This run uses the IHP SG13G2 PDK with a modified .lib file. The gates' delay, capacitance and power values were changed, so the results differ from those of the original IHP SG13G2. The other PDK files (.lef, .gds, wire RC) are unchanged.

--- src/rtl/uart_tx_arb.sv ---
// Round-robin arbiter and sequencer that shares one UART transmitter between NUM_REQ byte
// requesters. It adds a programmable gap after each byte and has a watchdog for a lost tx_done.
module uart_tx_arb #(
   parameter int NUM_REQ = 3,
   parameter int GAP_CYC = 16,
   parameter int TIMEOUT = 65535
) (
   input  logic                 clk,
   input  logic                 rst_n,
   input  logic                 en,
   input  logic [NUM_REQ-1:0]   req,
   input  logic [8*NUM_REQ-1:0] req_data,
   output logic [NUM_REQ-1:0]   ack,
   output logic                 trmt,
   output logic [7:0]           tx_data,
   input  logic                 tx_done,
   output logic                 busy,
   output logic                 tx_err
);

   localparam int PW = (NUM_REQ > 1) ? $clog2(NUM_REQ) : 1;
   localparam int WW = (TIMEOUT > 1) ? $clog2(TIMEOUT) : 1;
   localparam int GW = (GAP_CYC > 0) ? $clog2(GAP_CYC + 1) : 1;

   typedef enum logic [1:0] {
      S_IDLE = 2'd0,
      S_BUSY = 2'd1,
      S_GAP  = 2'd2
   } state_t;

   state_t               r_state;
   state_t               w_state_next;
   logic [PW-1:0]        r_ptr;
   logic [WW-1:0]        r_wd;
   logic [GW-1:0]        r_gap;
   logic [NUM_REQ-1:0]   r_ack;
   logic                 r_trmt;
   logic [7:0]           r_tx_data;
   logic                 r_tx_err;

   logic [PW-1:0]        w_win;
   logic [PW-1:0]        w_ptr_next;
   logic [7:0]           w_win_data;
   logic [NUM_REQ-1:0]   w_win_onehot;
   logic                 w_any;
   logic                 w_timeout;
   logic                 w_grant;
   logic                 w_abort;

   // First pending requester at or above the pointer, wrapping around.
   function automatic logic [PW-1:0] rr_pick(input logic [NUM_REQ-1:0] r,
                                             input logic [PW-1:0]      p);
      int            idx;
      logic [PW-1:0] sel;
      rr_pick = p;
      for (int k = NUM_REQ - 1; k >= 0; k--) begin
         idx = int'(p) + k;
         if (idx >= NUM_REQ) idx = idx - NUM_REQ;
         sel = PW'(idx);
         if (r[sel]) rr_pick = sel;
      end
   endfunction

   assign w_any      = |req;
   assign w_win      = rr_pick(req, r_ptr);
   assign w_ptr_next = (w_win == PW'(NUM_REQ - 1)) ? '0 : w_win + 1'b1;
   assign w_timeout  = (r_wd == WW'(TIMEOUT - 1));

   for (genvar gi = 0; gi < NUM_REQ; gi++) begin : g_onehot
      assign w_win_onehot[gi] = (w_win == PW'(gi));
   end

   always_comb begin
      w_win_data = 8'h00;
      for (int i = 0; i < NUM_REQ; i++) begin
         if (w_win == PW'(i)) w_win_data = req_data[8*i +: 8];
      end
   end

   always_ff @(posedge clk or negedge rst_n) begin
      if (!rst_n) r_state <= S_IDLE;
      else        r_state <= w_state_next;
   end

   // tx_done takes priority over the watchdog when both land in the same cycle.
   always_comb begin
      w_state_next = r_state;
      case (r_state)
         S_IDLE:  if (en && w_any) w_state_next = S_BUSY;
         S_BUSY: begin
            if (tx_done)        w_state_next = (GAP_CYC == 0) ? S_IDLE : S_GAP;
            else if (w_timeout) w_state_next = S_IDLE;
         end
         S_GAP:   if (r_gap <= GW'(1)) w_state_next = S_IDLE;
         default: w_state_next = S_IDLE;
      endcase
   end

   always_comb begin
      w_grant = (r_state == S_IDLE) && en && w_any;
      w_abort = (r_state == S_BUSY) && !tx_done && w_timeout;
   end

   always_ff @(posedge clk or negedge rst_n) begin
      if (!rst_n) begin
         r_ptr     <= '0;
         r_wd      <= '0;
         r_gap     <= '0;
         r_ack     <= '0;
         r_trmt    <= 1'b0;
         r_tx_data <= 8'h00;
         r_tx_err  <= 1'b0;
      end else begin
         r_trmt   <= w_grant;
         r_ack    <= w_grant ? w_win_onehot : '0;
         r_tx_err <= w_abort;
         if (w_grant) begin
            r_tx_data <= w_win_data;
            r_ptr     <= w_ptr_next;
         end
         if (w_grant)                r_wd <= '0;
         else if (r_state == S_BUSY) r_wd <= r_wd + 1'b1;
         if (r_state == S_BUSY && tx_done)         r_gap <= GW'(GAP_CYC);
         else if (r_state == S_GAP && r_gap != '0) r_gap <= r_gap - 1'b1;
      end
   end

   assign ack     = r_ack;
   assign trmt    = r_trmt;
   assign tx_data = r_tx_data;
   assign tx_err  = r_tx_err;
   assign busy    = (r_state != S_IDLE);

endmodule
--- config.mk ---
export PLATFORM = ihp-sg13g2
export DESIGN_NAME = uart_tx_arb
export DESIGN_NICKNAME = d
export VERILOG_FILES = /design/src/rtl/uart_tx_arb.sv
export SDC_FILE = /design/constraint.sdc
export NUM_CORES = 1
export LEC_CHECK = 0
export ABC_AREA = 1
export BUFFER_PORTS_ARGS = -buffer_cell sg13g2_buf_4
export CAP_MARGIN = 20
export CORE_ASPECT_RATIO = 0.7
export CORE_MARGIN = 20
export CORE_UTILIZATION = 30
export CTS_CLUSTER_SIZE = 4
export DETAILED_ROUTE_END_ITERATION = 12
export GPL_TIMING_DRIVEN = 0
export LIB_FILES = /design/modified/sg13g2_stdcell_typ_1p20V_25C.lib
export RECOVER_POWER = 50
export SLEW_MARGIN = 20
export SYNTH_ARGS = -nofsm -noshare
export SYNTH_HDL_FRONTEND = slang
export SYNTH_SLANG_ARGS = --single-unit
--- constraint.sdc ---
create_clock -name clk -period 0.8 [get_ports clk]
set_clock_uncertainty 0.05 [all_clocks]
set_input_delay 0.12 -clock clk [delete_from_list [all_inputs] [get_ports clk]]
set_output_delay 0.12 -clock clk [all_outputs]
set_load 0.02 [all_outputs]
--- ihp-sg13g2_excerpts/config.mk ---
# Excerpt of ihp-sg13g2/config.mk
# A value set with ?= is a default, which the design's own settings replace.
export DONT_USE_CELLS += \
sg13g2_lgcp_1 \
sg13g2_sighold \
sg13g2_slgcp_1 \
sg13g2_dfrbp_2
export IO_PLACER_V ?= Metal2
export IO_PLACER_H ?= Metal3
export CORE_MARGIN ?= 17.5
export PLACE_DENSITY ?= 0.65
export MIN_ROUTING_LAYER    ?= Metal2
export MAX_ROUTING_LAYER    ?= Metal5
--- ihp-sg13g2_excerpts/tech.lef ---
# Excerpt of ihp-sg13g2/lef/sg13g2_tech.lef
LAYER Metal1
  TYPE ROUTING ;
  DIRECTION HORIZONTAL ;
  PITCH 0.42 ;
  WIDTH 0.16 ;
END Metal1
LAYER Metal2
  TYPE ROUTING ;
  DIRECTION VERTICAL ;
  PITCH 0.48 ;
  WIDTH 0.20 ;
END Metal2
LAYER Metal3
  TYPE ROUTING ;
  DIRECTION HORIZONTAL ;
  PITCH 0.42 ;
  WIDTH 0.20 ;
END Metal3
LAYER Metal4
  TYPE ROUTING ;
  DIRECTION VERTICAL ;
  PITCH 0.48 ;
  WIDTH 0.20 ;
END Metal4
LAYER Metal5
  TYPE ROUTING ;
  DIRECTION HORIZONTAL ;
  PITCH 0.42 ;
  WIDTH 0.20 ;
END Metal5
# Excerpt of ihp-sg13g2/lef/sg13g2_stdcell.lef
SITE CoreSite
  CLASS CORE ;
  SIZE 0.48 BY 3.78 ;
END CoreSite
--- ihp-sg13g2_excerpts/setRC.tcl ---
# Excerpt of ihp-sg13g2/setRC.tcl
# Resistance in kohm and capacitance in pF, per um of wire. Final timing uses extracted values instead.
set_layer_rc -layer Metal2 -resistance 2.53519E-03 -capacitance 1.69121E-04
set_layer_rc -layer Metal3 -resistance 1.54329E-03 -capacitance 1.82832E-04
set_layer_rc -layer Metal4 -resistance 6.31424E-04 -capacitance 1.66454E-04
set_layer_rc -layer Metal5 -resistance 6.84051E-04 -capacitance 8.57431E-05
set_wire_rc -signal -resistance 2.07259E-03 -capacitance 1.73072E-04
set_wire_rc -clock -resistance 2.48603E-03 -capacitance 1.44812E-04
--- ihp-sg13g2_excerpts/modified/cells.lib ---
/* modified .lib (not the original values) */
/* An excerpt, not the whole library; the values are the modified ones that the flow read. Cells:
   for some kinds of gate, the type with the most instances after synthesis of the first run. Some
   cells of the worst setup path after layout of the first run are included. Delay tables are given
   for some arcs of that path, cut to the rows and columns near its slews and loads. The other
   tables are samples, cut to their first index points. Everything else is left out. */
/* /design/modified/sg13g2_stdcell_typ_1p20V_25C.lib (modified) */
library (sg13g2_stdcell_typ_1p20V_25C) {
  delay_model : table_lookup;
  capacitive_load_unit (1,pf);
  leakage_power_unit : "1pW";
  time_unit : "1ns";
  voltage_unit : "1V";
  nom_voltage : 1.2;
  power_lut_template (POWER_7x7ds1) {
    variable_1 : input_transition_time;
    variable_2 : total_output_net_capacitance;
  }
  lu_table_template (TIMING_DELAY_7x7ds1) {
    variable_1 : input_net_transition;
    variable_2 : total_output_net_capacitance;
  }
  power_lut_template (passive_POWER_7x1ds1) {
    variable_1 : input_transition_time;
  }
  cell (sg13g2_a21o_1) {
    area : 12.7008;
    cell_leakage_power : 250.108;
    pin (X) {
      direction : "output";
      function : "((A1*A2)+B1)";
      timing () {
        related_pin : "A1";
        timing_sense : positive_unate;
        timing_type : combinational;
        cell_rise (TIMING_DELAY_7x7ds1) {
          index_1 ("0.0186, 0.0966");
          index_2 ("0.001, 0.0234");
          values ( \
            "0.0621919, 0.116624", \
            "0.0898151, 0.144343" \
          );
        }
      }
    }
    pin (A1) {
      direction : "input";
      capacitance : 0.00214689;
    }
    pin (A2) {
      direction : "input";
      capacitance : 0.0022178;
    }
    pin (B1) {
      direction : "input";
      capacitance : 0.00207899;
    }
  }
  cell (sg13g2_buf_16) {
    area : 45.36;
    pin (X) {
      direction : "output";
      function : "A";
      timing () {
        related_pin : "A";
        timing_sense : positive_unate;
        timing_type : combinational;
        cell_rise (TIMING_DELAY_7x7ds1) {
          index_1 ("0.0186, 0.0966, 0.174");
          index_2 ("0.001, 0.3744");
          values ( \
            "0.0453354, 0.105253", \
            "0.0758241, 0.136709", \
            "0.0956011, 0.158118" \
          );
        }
      }
    }
    pin (A) {
      direction : "input";
      capacitance : 0.0182434;
    }
  }
  cell (sg13g2_buf_2) {
    area : 9.072;
    cell_leakage_power : 341.305;
    pin (X) {
      direction : "output";
      function : "A";
    }
    pin (A) {
      direction : "input";
      capacitance : 0.00280261;
    }
  }
  cell (sg13g2_dfrbpq_1) {
    area : 48.9888;
    cell_leakage_power : 653.46;
    pin (Q) {
      direction : "output";
      function : "IQ";
    }
    pin (CLK) {
      direction : "input";
      capacitance : 0.00321283;
      internal_power () {
        rise_power (passive_POWER_7x1ds1) {
          index_1 ("0.0186, 0.0966, 0.174");
          values ( \
            "0.0138085, 0.0133256, 0.0133586" \
          );
        }
      }
    }
    pin (D) {
      direction : "input";
      capacitance : 0.00164676;
    }
    pin (RESET_B) {
      direction : "input";
      capacitance : 0.00590053;
    }
    ff (IQ,IQN) {
      clear : "RESET_B'";
      clocked_on : "CLK";
      next_state : "D";
    }
  }
  cell (sg13g2_dfrbpq_2) {
    area : 50.8032;
    pin (Q) {
      direction : "output";
      function : "IQ";
      timing () {
        related_pin : "CLK";
        timing_sense : non_unate;
        timing_type : rising_edge;
        cell_rise (TIMING_DELAY_7x7ds1) {
          index_1 ("0.0186, 0.0966");
          index_2 ("0.0468, 0.078");
          values ( \
            "0.205751, 0.243211", \
            "0.238035, 0.275467" \
          );
        }
      }
    }
    pin (CLK) {
      direction : "input";
      capacitance : 0.00322371;
    }
    pin (D) {
      direction : "input";
      capacitance : 0.001651;
    }
    pin (RESET_B) {
      direction : "input";
      capacitance : 0.00595164;
    }
    ff (IQ,IQN) {
      clear : "RESET_B'";
      clocked_on : "CLK";
      next_state : "D";
    }
  }
  cell (sg13g2_inv_1) {
    area : 5.4432;
    cell_leakage_power : 107.105;
    pin (Y) {
      direction : "output";
      function : "!(A)";
      timing () {
        related_pin : "A";
        timing_sense : negative_unate;
        timing_type : combinational;
        cell_rise (TIMING_DELAY_7x7ds1) {
          index_1 ("0.0186, 0.0966, 0.174");
          index_2 ("0.001, 0.0234");
          values ( \
            "0.0108993, 0.0449954", \
            "0.0211117, 0.0675109", \
            "0.0262134, 0.0853459" \
          );
        }
      }
      internal_power () {
        related_pin : "A";
        rise_power (POWER_7x7ds1) {
          index_1 ("0.0186, 0.0966, 0.174");
          index_2 ("0.001, 0.0234, 0.039");
          values ( \
            "0.00274825, 0.00353408, 0.00352327", \
            "0.00274744, 0.00309664, 0.00323539", \
            "0.00307953, 0.00299582, 0.00307964" \
          );
        }
      }
    }
    pin (A) {
      direction : "input";
      capacitance : 0.00312552;
    }
  }
  cell (sg13g2_nand2_1) {
    area : 7.2576;
    cell_leakage_power : 80.4331;
    pin (Y) {
      direction : "output";
      function : "!(A*B)";
      timing () {
        related_pin : "A";
        timing_sense : negative_unate;
        timing_type : combinational;
        cell_rise (TIMING_DELAY_7x7ds1) {
          index_1 ("0.0186, 0.0966");
          index_2 ("0.001, 0.0234");
          values ( \
            "0.0127221, 0.0486418", \
            "0.0244751, 0.0725273" \
          );
        }
      }
      internal_power () {
        related_pin : "B";
        rise_power (POWER_7x7ds1) {
          index_1 ("0.0186, 0.0966");
          index_2 ("0.001, 0.0234, 0.039");
          values ( \
            "0.00235932, 0.00253777, 0.00250792", \
            "0.00217481, 0.00237313, 0.00237941" \
          );
        }
      }
    }
    pin (A) {
      direction : "input";
      capacitance : 0.00288593;
    }
    pin (B) {
      direction : "input";
      capacitance : 0.00297812;
    }
  }
  cell (sg13g2_nand2_2) {
    area : 10.8864;
    pin (Y) {
      direction : "output";
      function : "!(A*B)";
      timing () {
        related_pin : "A";
        timing_sense : negative_unate;
        timing_type : combinational;
        cell_fall (TIMING_DELAY_7x7ds1) {
          index_1 ("0.0186, 0.0966");
          index_2 ("0.001, 0.0468");
          values ( \
            "0.015545, 0.0719527", \
            "0.027252, 0.0951356" \
          );
        }
      }
    }
    pin (A) {
      direction : "input";
      capacitance : 0.00559162;
    }
    pin (B) {
      direction : "input";
      capacitance : 0.00571313;
    }
  }
  cell (sg13g2_nor2_1) {
    area : 7.2576;
    cell_leakage_power : 119.41;
    pin (Y) {
      direction : "output";
      function : "!(A+B)";
      timing () {
        related_pin : "A";
        timing_sense : negative_unate;
        timing_type : combinational;
        cell_rise (TIMING_DELAY_7x7ds1) {
          index_1 ("0.0186, 0.0966, 0.174");
          index_2 ("0.001, 0.0234, 0.039");
          values ( \
            "0.0381726, 0.157354, 0.239053", \
            "0.0597056, 0.185676, 0.26765", \
            "0.0714059, 0.210388, 0.293408" \
          );
        }
      }
    }
    pin (A) {
      direction : "input";
      capacitance : 0.00285824;
    }
    pin (B) {
      direction : "input";
      capacitance : 0.00274392;
    }
  }
  cell (sg13g2_o21ai_1) {
    area : 9.072;
    cell_leakage_power : 154.501;
    pin (Y) {
      direction : "output";
      function : "!((A1+A2)*B1)";
      timing () {
        related_pin : "A1";
        timing_sense : negative_unate;
        timing_type : combinational;
        cell_rise (TIMING_DELAY_7x7ds1) {
          index_1 ("0.0186, 0.0966, 0.174");
          index_2 ("0.001, 0.0234");
          values ( \
            "0.0621626, 0.207973", \
            "0.0886739, 0.23811", \
            "0.105912, 0.263901" \
          );
        }
      }
    }
    pin (A1) {
      direction : "input";
      capacitance : 0.00404586;
    }
    pin (A2) {
      direction : "input";
      capacitance : 0.00400872;
    }
    pin (B1) {
      direction : "input";
      capacitance : 0.00385156;
    }
  }
  cell (sg13g2_xnor2_1) {
    area : 14.5152;
    cell_leakage_power : 366.162;
    pin (Y) {
      direction : "output";
      function : "!(A^B)";
      timing () {
        related_pin : "A";
        timing_sense : non_unate;
        timing_type : combinational;
        cell_rise (TIMING_DELAY_7x7ds1) {
          index_1 ("0.0186, 0.0966, 0.174");
          index_2 ("0.001, 0.0234, 0.039");
          values ( \
            "0.0375333, 0.128626, 0.190679", \
            "0.0565371, 0.150822, 0.213127", \
            "0.0683426, 0.169993, 0.232836" \
          );
        }
      }
    }
    pin (A) {
      direction : "input";
      capacitance : 0.00607153;
    }
    pin (B) {
      direction : "input";
      capacitance : 0.00549537;
    }
  }
}
Results with the modified .lib:
; After elaboration in Yosys (flattened, before gate mapping)
; Cells that the tools add are included.
; W data, S select, Z words.
[op_classes]
n_addsub = 8
order_cmp = 7
n_eq_ne = 8
n_mux = 26
n_reduce_logical = 16
[ops]
columns = cell, count
row1 = $mux W16, 2
row2 = $mux W8, 3
row3 = $mux W2, 11
row4 = $add A16 B1 Y16 const B, 1
row5 = $eq A16 B16 Y1 const B, 1
row6 = $mux W5, 2
row7 = $lt A2 B3 Y1 const B, 3
row8 = $logic_and A1 B1 Y1, 7
row9 = $bmux W1 S2, 3
row10 = $ge A3 B2 Y1 const B, 2
row11 = $pmux W2 S3, 1
row12 = $reduce_bool A2 Y1, 3
row13 = $sub A2 B2 Y2 const B, 3
row14 = $le A5 B1 Y1 const B, 1
row15 = $reduce_bool A5 Y1, 1
row16 = $sub A5 B1 Y5 const B, 1
row17 = $eq A2 B1 Y1 const B, 2
row18 = $eq A2 B2 Y1 const B, 2
row19 = $logic_not A2 Y1, 2
row20 = $ne A2 B2 Y1 const B, 2
row21 = $add A2 B1 Y3 const B, 1
row22 = $add A2 B2 Y3 const B, 1
row23 = $mux W1, 3
row24 = $mux W3, 1
row25 = 6 further kinds, 6
[totals]
register_bits = 38
output_inout_bits = 14

; Longest topological paths before layout
; Gate-level depths: netlist of the first run.
[logic_depth]
depth_word = 12
ltp_mapped = 14
ltp_nobuf = 14

; Worst setup path after synthesis of the first run
; No wires, ideal clock.
[synth_timing]
path_kind = register to register
startpoint = register r_ptr[0]
endpoint = register r_tx_data[7] (netlist: tx_data[7])
t_arrival_ns = 0.591
t_required_ns = 0.654
path_slack_ns = 0.063
path_stages_with_launch = 14
n_path_buf = 1
synth_period_minus_slack_ns = 0.737
path_cell_list = dfrbpq_1 > inv_4 > nand2_1 > nand3_1 > nand3_1 > nand2_2 > inv_4 > buf_16 > nand4_1 > nand2_1 > inv_1 > nand2_1 > nand2_1 > inv_1
[synth_via]
elab_chain_len = 12
[synth_rtl]
columns = item, line
row1 = from (decl), 33  ; logic [PW-1:0] r_ptr;
row2 = from (signal assigned), 119  ; r_ptr <= w_ptr_next;
row3 = $add A2 B2 Y3, 57  ; idx = int'(p) + k;
row4 = $ge A3 B2 Y1 / $sub A2 B2 Y2 (equally long branches), 58  ; if (idx >= NUM_REQ) idx = idx - NUM_REQ;
row5 = $mux W2, 58
row6 = $bmux W1 S2, 60  ; if (r[sel]) rr_pick = sel;
row7 = $mux W1 (implied by the code), 60
row8 = $mux W2 (2 in a row), 60
row9 = $mux W2 *, 60
row10 = $logic_not A2 Y1, 76  ; if (w_win == PW'(i)) w_win_data = req_data[8*i +: 8];
row11 = $mux W8 (2 in a row), 76
row12 = $mux W8 *, 76
row13 = to (signal assigned), 118  ; r_tx_data <= w_win_data;
row14 = to (decl), 38  ; logic [7:0] r_tx_data;
; Mark *: on every way between the ends. The rest lies on a longest branch, timed or not. The select of a mux whose other input is x is not followed.
; A chain may end at the register's enable or synchronous reset.

; Final worst setup path of the first run
; Same ends and word-level chain as after synthesis.

; Cells and area after synthesis of the first run, for the excerpt's cell types
[synth_cells_by_type]
columns = lib_cell, count, total_area_um2
row1 = nand2_1, 94, 682.2
row2 = inv_1, 75, 408.2
row3 = dfrbpq_1, 38, 1861.6
row4 = o21ai_1, 7, 63.5
row5 = nand2_2, 5, 54.4
row6 = a21o_1, 4, 50.8
row7 = buf_2, 3, 27.2
row8 = nor2_1, 2, 14.5
row9 = buf_16, 1, 45.4
row10 = xnor2_1, 1, 14.5
row11 = other types (12), 85, 834.6
row12 = total, 315, 4057.0

; Cell delays on the worst setup path of the routed design of the first run
; Extracted parasitics: loads include the wires, and delays are computed at the effective capacitance, not at the whole load.
[layout_path_start]
path_kind = register to register
launch_clk_at_ns = 0.1358
[layout_path_arcs]
columns = lib_cell, arc, edges, wire_delay_in_ns, input_slew_ns, output_load_pF, cell_delay_ns
row1 = dfrbpq_2, CLK->Q, rise->rise, 0.0000, 0.0225, 0.0475, 0.2079
row2 = inv_4, A->Y, rise->fall, 0.0006, 0.0891, 0.0220, 0.0260
row3 = nand2_2, A->Y, fall->rise, 0.0002, 0.0178, 0.0061, 0.0155
row4 = nand3_1, B->Y, rise->fall, 0.0001, 0.0194, 0.0074, 0.0517
row5 = nand3_1, A->Y, fall->rise, 0.0001, 0.0458, 0.0064, 0.0284
row6 = nand2_2, A->Y, rise->fall, 0.0001, 0.0263, 0.0259, 0.0476
row7 = inv_4, A->Y, fall->rise, 0.0008, 0.0487, 0.0262, 0.0230
row8 = buf_16, A->X, rise->rise, 0.0003, 0.0201, 0.0243, 0.0496
row9 = buf_16, A->X, rise->rise, 0.0004, 0.0162, 0.0386, 0.0504
row10 = nand4_1, D->Y, rise->fall, 0.0003, 0.0186, 0.0043, 0.0610
row11 = nand2_1, A->Y, fall->rise, 0.0000, 0.0471, 0.0038, 0.0222
row12 = inv_1, A->Y, rise->fall, 0.0000, 0.0172, 0.0070, 0.0177
row13 = nand2_2, A->Y, fall->rise, 0.0001, 0.0142, 0.0072, 0.0158
row14 = nand2_2, A->Y, rise->fall, 0.0000, 0.0148, 0.0046, 0.0193
row15 = inv_1, A->Y, fall->rise, 0.0000, 0.0148, 0.0030, 0.0134
[layout_path_end]
t_arrival_ns = 0.7879
t_required_ns = 0.7893
path_slack_ns = 0.0014

Results with the modified .lib:
==> results of run 1 <==
## path summary, 6_finish.rpt
kind                       startpoint         end  slack, ps  cells after the start
max                          r_ptr[0]  tx_data[7]          1                     14
min                           tx_done  r_state[1]         70                      3
max reg2reg                  r_ptr[0]  tx_data[7]          1                     14
min reg2reg                  r_gap[2]    r_gap[2]        180                      2
max in group asynchronous       rst_n     r_wd[5]         80                      4
min in group asynchronous       rst_n  tx_data[7]        230                      2
## power by group
| group | switching [mW] | total (mW) | internal, mW |
|---|---|---|---|
| clock | 0.539 | 2.03 | 1.49 |
| sequential | 0.216 | 4.33 | 4.11 |
| combinational | 1.54 | 3.58 | 2.04 |
## what timing repair did
item	in CTS	in global routing
cloned	0	0
pin swaps	2	9
endpoints found under the setup margin	27	23
setup buffers	4	3
gates resized for setup	21	23
## Yosys cell counts, types with 3 or more instances
| master | n |
|---|---|
| buf_2 | 3 |
| dfrbpq_1 | 38 |
| nand2_2 | 5 |
| inv_4 | 4 |
| a21o_1 | 4 |
| a21oi_1 | 4 |
| o21ai_1 | 7 |
| nand2_1 | 94 |
| nand4_1 | 17 |
| nand3_1 | 38 |
| inv_1 | 75 |
| nand2b_1 | 14 |
## layer usage
layer   global-route usage, %  vias to the layer above  routed length [µm]
Metal1                      -                     1144                   -
Metal2                  11.27                      883                4303
Metal3                  7.791                       17                3681
Metal5                      0                        -                   0
Metal4                      0                        0                  72
## logic make-up after synthesis
kind of cell / count (synthesis) / synth area share (%)
simple gates: 172 / 35.29
xor+xnor: 2 / 0.7156
flops: 38 / 45.89
compound gates: 15 / 3.712
buf+inv: 88 / 14.40
## final cells by class
cell class	count	area, µm²
fill	866	7927
sequential	38	1869
multi-input combinational	189	1655
timing repair buffer	64	831.0
inverter	81	469.9
clock buffer	9	212.3
buffer	7	134.3
clock inverter	2	10.89
## worst min-delay path: cells and delay by family
family                 cells  cell delay (ps)
and+or+nand+nor            2               60
buffers and inverters      1               50
## per-stage QoR
stage          cell area (µm²)  std cells  hold WS, ps  util, %  total power, mW
6_report                  5182        390        71.88    39.53            9.930
5_1_grt                   5182        390        65.80    39.53            10.42
4_1_cts                   5142        387        60.06    39.22            9.882
3_5_place_dp              4790        372        174.8    36.54            7.443
3_3_place_gp              4696        359        171.3    35.82            7.304
2_1_floorplan             4057        315        147.7        -            6.259
## sequential cells by signal, summed over array words and instances, names as in the netlist
signal and flops:
r_wd 16, tx_data 8, r_gap 5, ack 3, r_ptr 2, r_state 2
trmt 1, tx_err 1
==> key figures, run 1 <==
Routing
  – Routed len/inst: 20.66 µm
  – Post-Route WL: 8057 µm
  – Via density: 5.241
  – Via count: 2044
  – First DRT Iteration DRCs: 72
  – # DRC: 0
  – Routed Antenna Nets: 0
  – 1st-pass router iterations: 4

Cells and area
  – Most common cell after layout, fill and taps aside: nand2_1
  – Commonest cells after routing, fill and taps aside: nand2_1, inv_1, nand3_1
  – Syn-to-layout area delta: 27.73%
  – # diodes: 0
  – Share of layout cells above drive strength 1: 22.31%
  – Final #Nets: 421

Yosys
  – Most used DFF post-synth: dfrbpq_1
  – YS warnings: 1
  – Dominant cells by area after synthesis: dfrbpq_1, nand2_1, inv_1
  – Post-synthesis sequential area ratio: 45.89%
  – Post-synthesis cell count: 315
  – Top cell type's share of synthesized area: 45.89%
  – Syn Std Cell Area: 4057 µm²
  – Synth area leader: dfrbpq_1
  – Avg Cell Area, Syn: 12.88 µm²
  – Net count after synthesis: 346
  – #FFs+latches synth: 38
  – Cell variety after synth: 22

STA
  – RSZ-0062 raised after global routing: yes
  – Final min period: 798.6 ps
  – Max_slew headroom: 91.92%
  – Setup TNS Final: 0 ps
  – Worst slew pin tran: 202.5 ps
  – Max Fclk: 1252 MHz
  – # setup viols final: 0
  – Final setup slack of the worst path: 1.408 ps
  – Part of the cycle the worst path needs: 99.82%
  – Max-slew violations: 0
  – Final hold violation count: 0
  – Max-fanout violation count: 0

Clock network
  – Clk root buf: buf_8
  – Maximum clock insertion buffer count: 2
  – CTS tree: done
  – Num CTS Buffers: 9
  – CTS sink count: 38
  – Clock transition at path regs: 20 ps
  – Htree depth: 3
  – Hold_buf cts: 0
  – Clk Latency, worst-skew pair: 140 ps

Worst setup path
  – Crit path kind: reg -> reg
  – CP dominant cell by count: nand2_2
  – Crit-path leading delay family: simple AND/OR/NAND/NOR gates
  – CP Buf/Inv Count: 6
  – CP max stage delay: 210 ps
  – Crit path max fanout: 8
  – Slowest-stage cell, CP: dfrbpq_2
  – CP Launch Type: flop
  – Worst-path cell chain: inv_4 > nand2_2 > nand3_1 > nand3_1 > nand2_2 > inv_4 > buf_16 > buf_16 > nand4_1 > nand2_1 > inv_1 > nand2_2 > nand2_2 > inv_1
  – Req. time, crit path: 790 ps
  – Crit. End Element: flop
  – Data arrival time of the critical path: 790 ps

Floorplanning
  – DIE AREA: 24570 µm²
  – Starting Density: 30.95%
  – I/O pin count: 45
  – Die Height: 137.3 µm
  – Die width: 179.0 µm
  – Core footprint: 13110 µm²
  – Row count: 25
  – Well Taps: 0

Placed design
  – Number of port buffers: 44
  – DP Worst Slack: -273.1 ps
  – Placer Congestion: 0.4727
  – DPL Wire Length: 6464 µm

Status
  – Status: finished, final reports clean

Power
  – IR Drop Worst-Case VDD: 18040 µV
  – Leakage: 896.8 nW
  – PD cells: 1916 nW/µm²

GRT
  – Total gr overflow: 0
  – First-pass GRT wire length: 13230 µm
  – Vias in the first global route: 2198
  – Total track usage: 4.684%
  – Initial antenna violation count: 0
  – Largest net degree at the start of global routing: 9

Flow run
  – Max-cap viol count: 0

Min path
  – Min-delay worst type: in -> reg
No activity file was read; power rests on OpenSTA's default activity.
==> run 2, diff against run 1 <==
- PLACE_DENSITY: default -> 0.62
- SLEW_MARGIN: 20 -> 30
Results with the modified .lib:
==> key figures, run 2 (same netlist as run 1, synthesis figures left out) <==
Routing
  – Metal2 Routed Length: 4471 µm
  – Via count: 2089
  – Routed Antenna Nets: 0
  – Routed len/inst: 21.19 µm
  – # DRC: 0
  – First DRT Iteration DRCs: 57
  – Post-Route WL: 8499 µm
  – Metal3 Wirelength: 3946 µm
  – Via density: 5.209
  – DR WL Metal4: 81 µm
  – 1st-pass router iterations: 4

Cells and area
  – Max reg flops: 16
  – Largest Register: r_wd
  – Syn-to-layout area delta: 31.22%
  – Commonest cells after routing, fill and taps aside: nand2_1, inv_1, nand3_1
  – Final #Nets: 432
  – Share of layout cells above drive strength 1: 23.69%
  – Final instance area: 5323 µm²
  – Total area of sequential cells: 1872 µm²
  – Fillers: 845
  – Most common cell after layout, fill and taps aside: nand2_1
  – # diodes: 0
  – Area of the multi-input gates: 1658 µm²
  – Post-Layout Cell Count: 401

Floorplanning
  – Die Height: 137.3 µm
  – Well Taps: 0
  – Row count: 25
  – I/O pin count: 45
  – Core footprint: 13110 µm²
  – DIE AREA: 24570 µm²
  – Die width: 179.0 µm
  – Starting Density: 30.95%

STA
  – RSZ-0062 raised after global routing: yes
  – Final min period: 831.7 ps
  – Final hold violation count: 0
  – Part of the cycle the worst path needs: 104.0%
  – Max Fclk: 1202 MHz
  – Max-fanout violation count: 0
  – # setup viols final: 5
  – Max_slew headroom: 91.49%
  – Max-slew violations: 0
  – WHS: 64.92 ps
  – Final setup slack of the worst path: -31.69 ps
  – Worst slew pin tran: 213.3 ps

Placed design
  – Placer Congestion: 0.4711
  – Placed cell count: 372
  – DPL Wire Length: 6602 µm
  – DP Area: 4790 µm²
  – Number of port buffers: 44

Power
  – Leakage: 891.5 nW
  – Clock network fraction of total power: 19.4%
  – Switching Power: 2.411 mW
  – Switching Share: 23.04%
  – IR Drop Worst-Case VDD: 35020 µV
  – PD cells: 1966 nW/µm²
  – Pint: 8.054 mW
  – Sequential power share: 41.4%
  – Gate power share: 39.2%

Clock network
  – CTS sink count: 38
  – Maximum clock insertion buffer count: 2
  – Clock transition at path regs: 20 ps
  – CTS tree: done
  – Clk root buf: buf_8
  – Hold_buf cts: 0
  – Htree depth: 3
  – Clk Latency, worst-skew pair: 140 ps
  – Num CTS Buffers: 9

Worst setup path
  – Crit Reg-Reg Endpoint: tx_data[7]
  – R2R Setup Slk: -30 ps
  – CP max stage delay: 200 ps
  – Req. time, crit path: 790 ps
  – CP dominant cell by count: nand2_2
  – Crit path kind: reg -> reg
  – Worst-case reg-to-reg path depth: 14
  – CP Buf/Inv Count: 5
  – Slowest-stage cell, CP: dfrbpq_2
  – Worst-path cell chain: buf_1 > nand3_1 > nand3_1 > nand2_1 > nand2_2 > nand2_2 > buf_8 > buf_16 > nand4_1 > nand2_1 > inv_1 > nand2_2 > nand2_2 > inv_1
  – Crit path max fanout: 8
  – Crit-path leading delay family: simple AND/OR/NAND/NOR gates
  – Reg2reg start: r_ptr[1]
  – Data arrival time of the critical path: 820 ps
  – CP Launch Type: flop
  – Crit. End Element: flop
  – Crit path launch: r_ptr[1]

Min path
  – Hold Path Depth: 3
  – Hold Startpoint: tx_done
  – Min-delay worst type: in -> reg
  – Hold endpoint: r_state[1]

GRT
  – Metal4 Use GR: 0%
  – Initial antenna violation count: 0
  – Total gr overflow: 0
  – Largest net degree at the start of global routing: 9
  – Metal2 Resource Use GR: 11.00%
  – Metal3 usage: 8.494%
  – Total track usage: 4.820%
  – Vias in the first global route: 2195
  – GR peak layer: Metal2
  – First-pass GRT wire length: 13430 µm

Flow run
  – Max-cap viol count: 0

Status
  – Failing checks: setup timing
  – Status: finished, violations left
## run 2: worst max-delay path by stage
stage	end	slack (ps)	cells past startpoint
after floorplan	tx_data[7]	60	13
after global placement	tx_data[7]	-30	13
after detailed placement	r_ptr[1]	-280	11
after CTS	tx_data[0]	-8	14
after global routing	tx_data[7]	-70	14
final	tx_data[7]	-30	14
## run 2: area by class of cell
class | count | area share, %
clock buffer | 9 | 3.988
buffer | 7 | 2.488
clock inverter | 2 | 0.2045
multi-input combinational | 189 | 31.15
inverter | 81 | 8.964
timing repair buffer | 75 | 18.03
sequential | 38 | 35.17
## run 2: power groups by stage
stage                     Sequential, mW  Clock [mW]  Combinational, mW
after global placement              4.34           0               2.97
after CTS                           4.34        2.06               3.77
after floorplan                     4.43           0               1.83
final                               4.34        2.03               4.10
after detailed placement            4.35           0               3.11
after global routing                4.38        2.13               4.42
## run 2: worst min-delay path: stages
cell,delay [ps]
buf_4,50
nand2_1,30
nand2_1,20
## run 2: what timing repair did
item / in CTS / in global routing
gates resized for setup: 26 / 26
setup buffers: 10 / 9
pin swaps: 8 / 9
endpoints found under the setup margin: 19 / 18
## run 2: metrics by stage
stage / utilization [%] / power, mW / setup TNS, ps / worst slack, ps
5_1_grt: 40.61 / 10.92 / -633.0 / -74.26
6_report: 40.61 / 10.47 / -116.4 / -31.69
3_3_place_gp: 35.82 / 7.309 / -140.3 / -33.51
4_1_cts: 39.90 / 10.17 / -26.97 / -8.215
2_1_floorplan: - / 6.259 / 0 / 62.58
3_5_place_dp: 36.54 / 7.455 / -3824 / -281.2
## run 2: metal layers
| metal | share of wire, % | up-vias |
|---|---|---|
| Metal3 | 46 | 16 |
| Metal2 | 53 | 915 |
| Metal1 | - | 1158 |
| Metal5 | 0 | - |
| Metal4 | 0.95 | 0 |
==> run 3, diff against run 2 <==
- PLACE_DENSITY: 0.62 -> 0.6
- clock period: 0.8 -> 1 ns (I/O delays scaled with it)
Results with the modified .lib:
==> key figures, run 3 (same netlist as run 1, synthesis figures left out) <==
STA
  – Max-fanout violation count: 0
  – RSZ-0062 raised after global routing: no
  – Worst slew pin tran: 209.2 ps
  – Part of the cycle the worst path needs: 89.68%
  – Final min period: 896.8 ps
  – Max_slew headroom: 91.66%
  – # setup viols final: 0
  – Max Fclk: 1115 MHz
  – Max-slew violations: 0
  – Final hold violation count: 0

Cells and area
  – Largest Register: r_wd
  – Post-Layout Cell Count: 384
  – # diodes: 0
  – Most common cell after layout, fill and taps aside: nand2_1
  – Share of layout cells above drive strength 1: 15.10%
  – Syn-to-layout area delta: 21.24%
  – Post-layout util: 37.52%
  – Final instance area: 4919 µm²
  – Max reg flops: 16
  – Commonest cells after routing, fill and taps aside: nand2_1, inv_1, nand3_1
  – Final #Nets: 415

Routing
  – Post-Route WL: 7878 µm
  – DR WL Metal4: 66 µm
  – Metal3 Wirelength: 3731 µm
  – # DRC: 0
  – 1st-pass router iterations: 4
  – Metal2 Routed Length: 4080 µm
  – Routed Antenna Nets: 0
  – First DRT Iteration DRCs: 57
  – Via count: 2027
  – Via density: 5.279
  – Routed len/inst: 20.52 µm

Worst setup path
  – CP Launch Type: input port
  – CP dominant cell by count: buf_1
  – Data arrival time of the critical path: 830 ps
  – Crit Reg-Reg Endpoint: r_ptr[1]
  – R2R Setup Slk: 110 ps
  – Crit path max fanout: 8
  – Worst-case reg-to-reg path depth: 9
  – Crit path kind: in -> async
  – Crit. End Element: asynchronous set/reset pin
  – Req. time, crit path: 940 ps
  – Slowest-stage cell, CP: buf_1
  – Reg2reg start: r_state[0]
  – CP max stage delay: 220 ps
  – Worst-path cell chain: dlygate4sd2_1 > buf_1 > buf_1 > buf_1

GRT
  – Largest net degree at the start of global routing: 9
  – Initial antenna violation count: 0
  – Vias in the first global route: 2143
  – Total gr overflow: 0
  – Total track usage: 4.588%
  – First-pass GRT wire length: 12860 µm

Clock network
  – Clock transition at path regs: 20 ps
  – Num CTS Buffers: 9
  – Clk root buf: buf_8
  – Clk Latency, worst-skew pair: 140 ps
  – Hold_buf cts: 0
  – CTS tree: done
  – Htree depth: 3
  – # Post-CTS Setup Buffers: 0
  – Maximum clock insertion buffer count: 2
  – CTS sink count: 38

Power
  – IR Drop Worst-Case VDD: 36190 µV
  – Pint: 5.593 mW
  – Gate power share: 30.5%
  – Clock network fraction of total power: 22.2%
  – Switching Share: 23.34%
  – Switching Power: 1.703 mW
  – PD cells: 1484 nW/µm²
  – Sequential power share: 47.3%
  – Leakage: 921.6 nW

Floorplanning
  – Die Height: 137.3 µm
  – Starting Density: 30.95%
  – Row count: 25
  – Well Taps: 0
  – Core footprint: 13110 µm²
  – I/O pin count: 45
  – DIE AREA: 24570 µm²
  – Die width: 179.0 µm

Placed design
  – Number of port buffers: 44
  – Placed cell count: 373
  – Placer Congestion: 0.4629
  – DPL Wire Length: 6440 µm
  – DP Area: 4797 µm²

Min path
  – Min-delay worst type: in -> reg
  – Hold Startpoint: tx_done
  – Hold Path Depth: 3
  – Hold endpoint: r_gap[4]

Flow run
  – Max-cap viol count: 0

Status
  – Status: finished, final reports clean
[run 3: timing repair]
action,in CTS,in global routing
setup endpoints to repair,2,9
resized for setup,1,4
hold endpoints to repair,0,0
[run 3: final cells by class]
class	count	area, µm²
buffer	7	117.9
inverter	81	464.5
clock buffer	9	212.3
fill	876	8190
clock inverter	2	10.89
multi-input combinational	189	1604
timing repair buffer	58	644.1
sequential	38	1865
[run 3: per-stage QoR]
| step | setup TNS [ps] | setup slack (ps) | total power [mW] | hold slack [ps] |
|---|---|---|---|---|
| finish | 0 | 103.2 | 7.298 | 97.78 |
| global route | 0 | 33.24 | 7.673 | 95.24 |
| CTS | 0 | 16.89 | 7.587 | 90.37 |
| detailed placement | -353.5 | -83.92 | 5.948 | 175.3 |
| global placement | 0 | 173.5 | 5.850 | 171.1 |
| floorplan | 0 | 262.6 | 5.007 | 160.3 |
[run 3: worst max path at each step]
stage / startpoint / slack [ps] / cells after the start / endpoint
floorplan: r_ptr[0] / 260 / 13 / tx_data[7]
global placement: r_ptr[1] / 170 / 13 / tx_data[7]
detailed placement: req[1] / -80 / 11 / r_ptr[1]
CTS: r_ptr[0] / 20 / 14 / tx_data[7]
global route: rst_n / 30 / 4 / tx_data[3]
finish: rst_n / 100 / 4 / tx_data[3]
[run 3: worst max-delay path, delay by kind of cell]
family,cells,cell delay (ps)
buf+inv,4,680
[run 3: per-layer routing]
layer | global-route usage (%) | share of wire [%] | vias to the layer above
Metal2 | 10.66 | 52 | 877
Metal1 | - | - | 1131
Metal3 | 7.934 | 47 | 19
Metal5 | 0 | 0 | -
Metal4 | 0 | 0.84 | 0
[run 3: power groups by stage]
stage	clock [mW]	sequential, mW	combinational [mW]
after CTS	1.64	3.46	2.49
final	1.62	3.45	2.23
after detailed placement	0	3.47	2.47
after global placement	0	3.47	2.38
after global routing	1.71	3.48	2.48
after floorplan	0	3.54	1.46
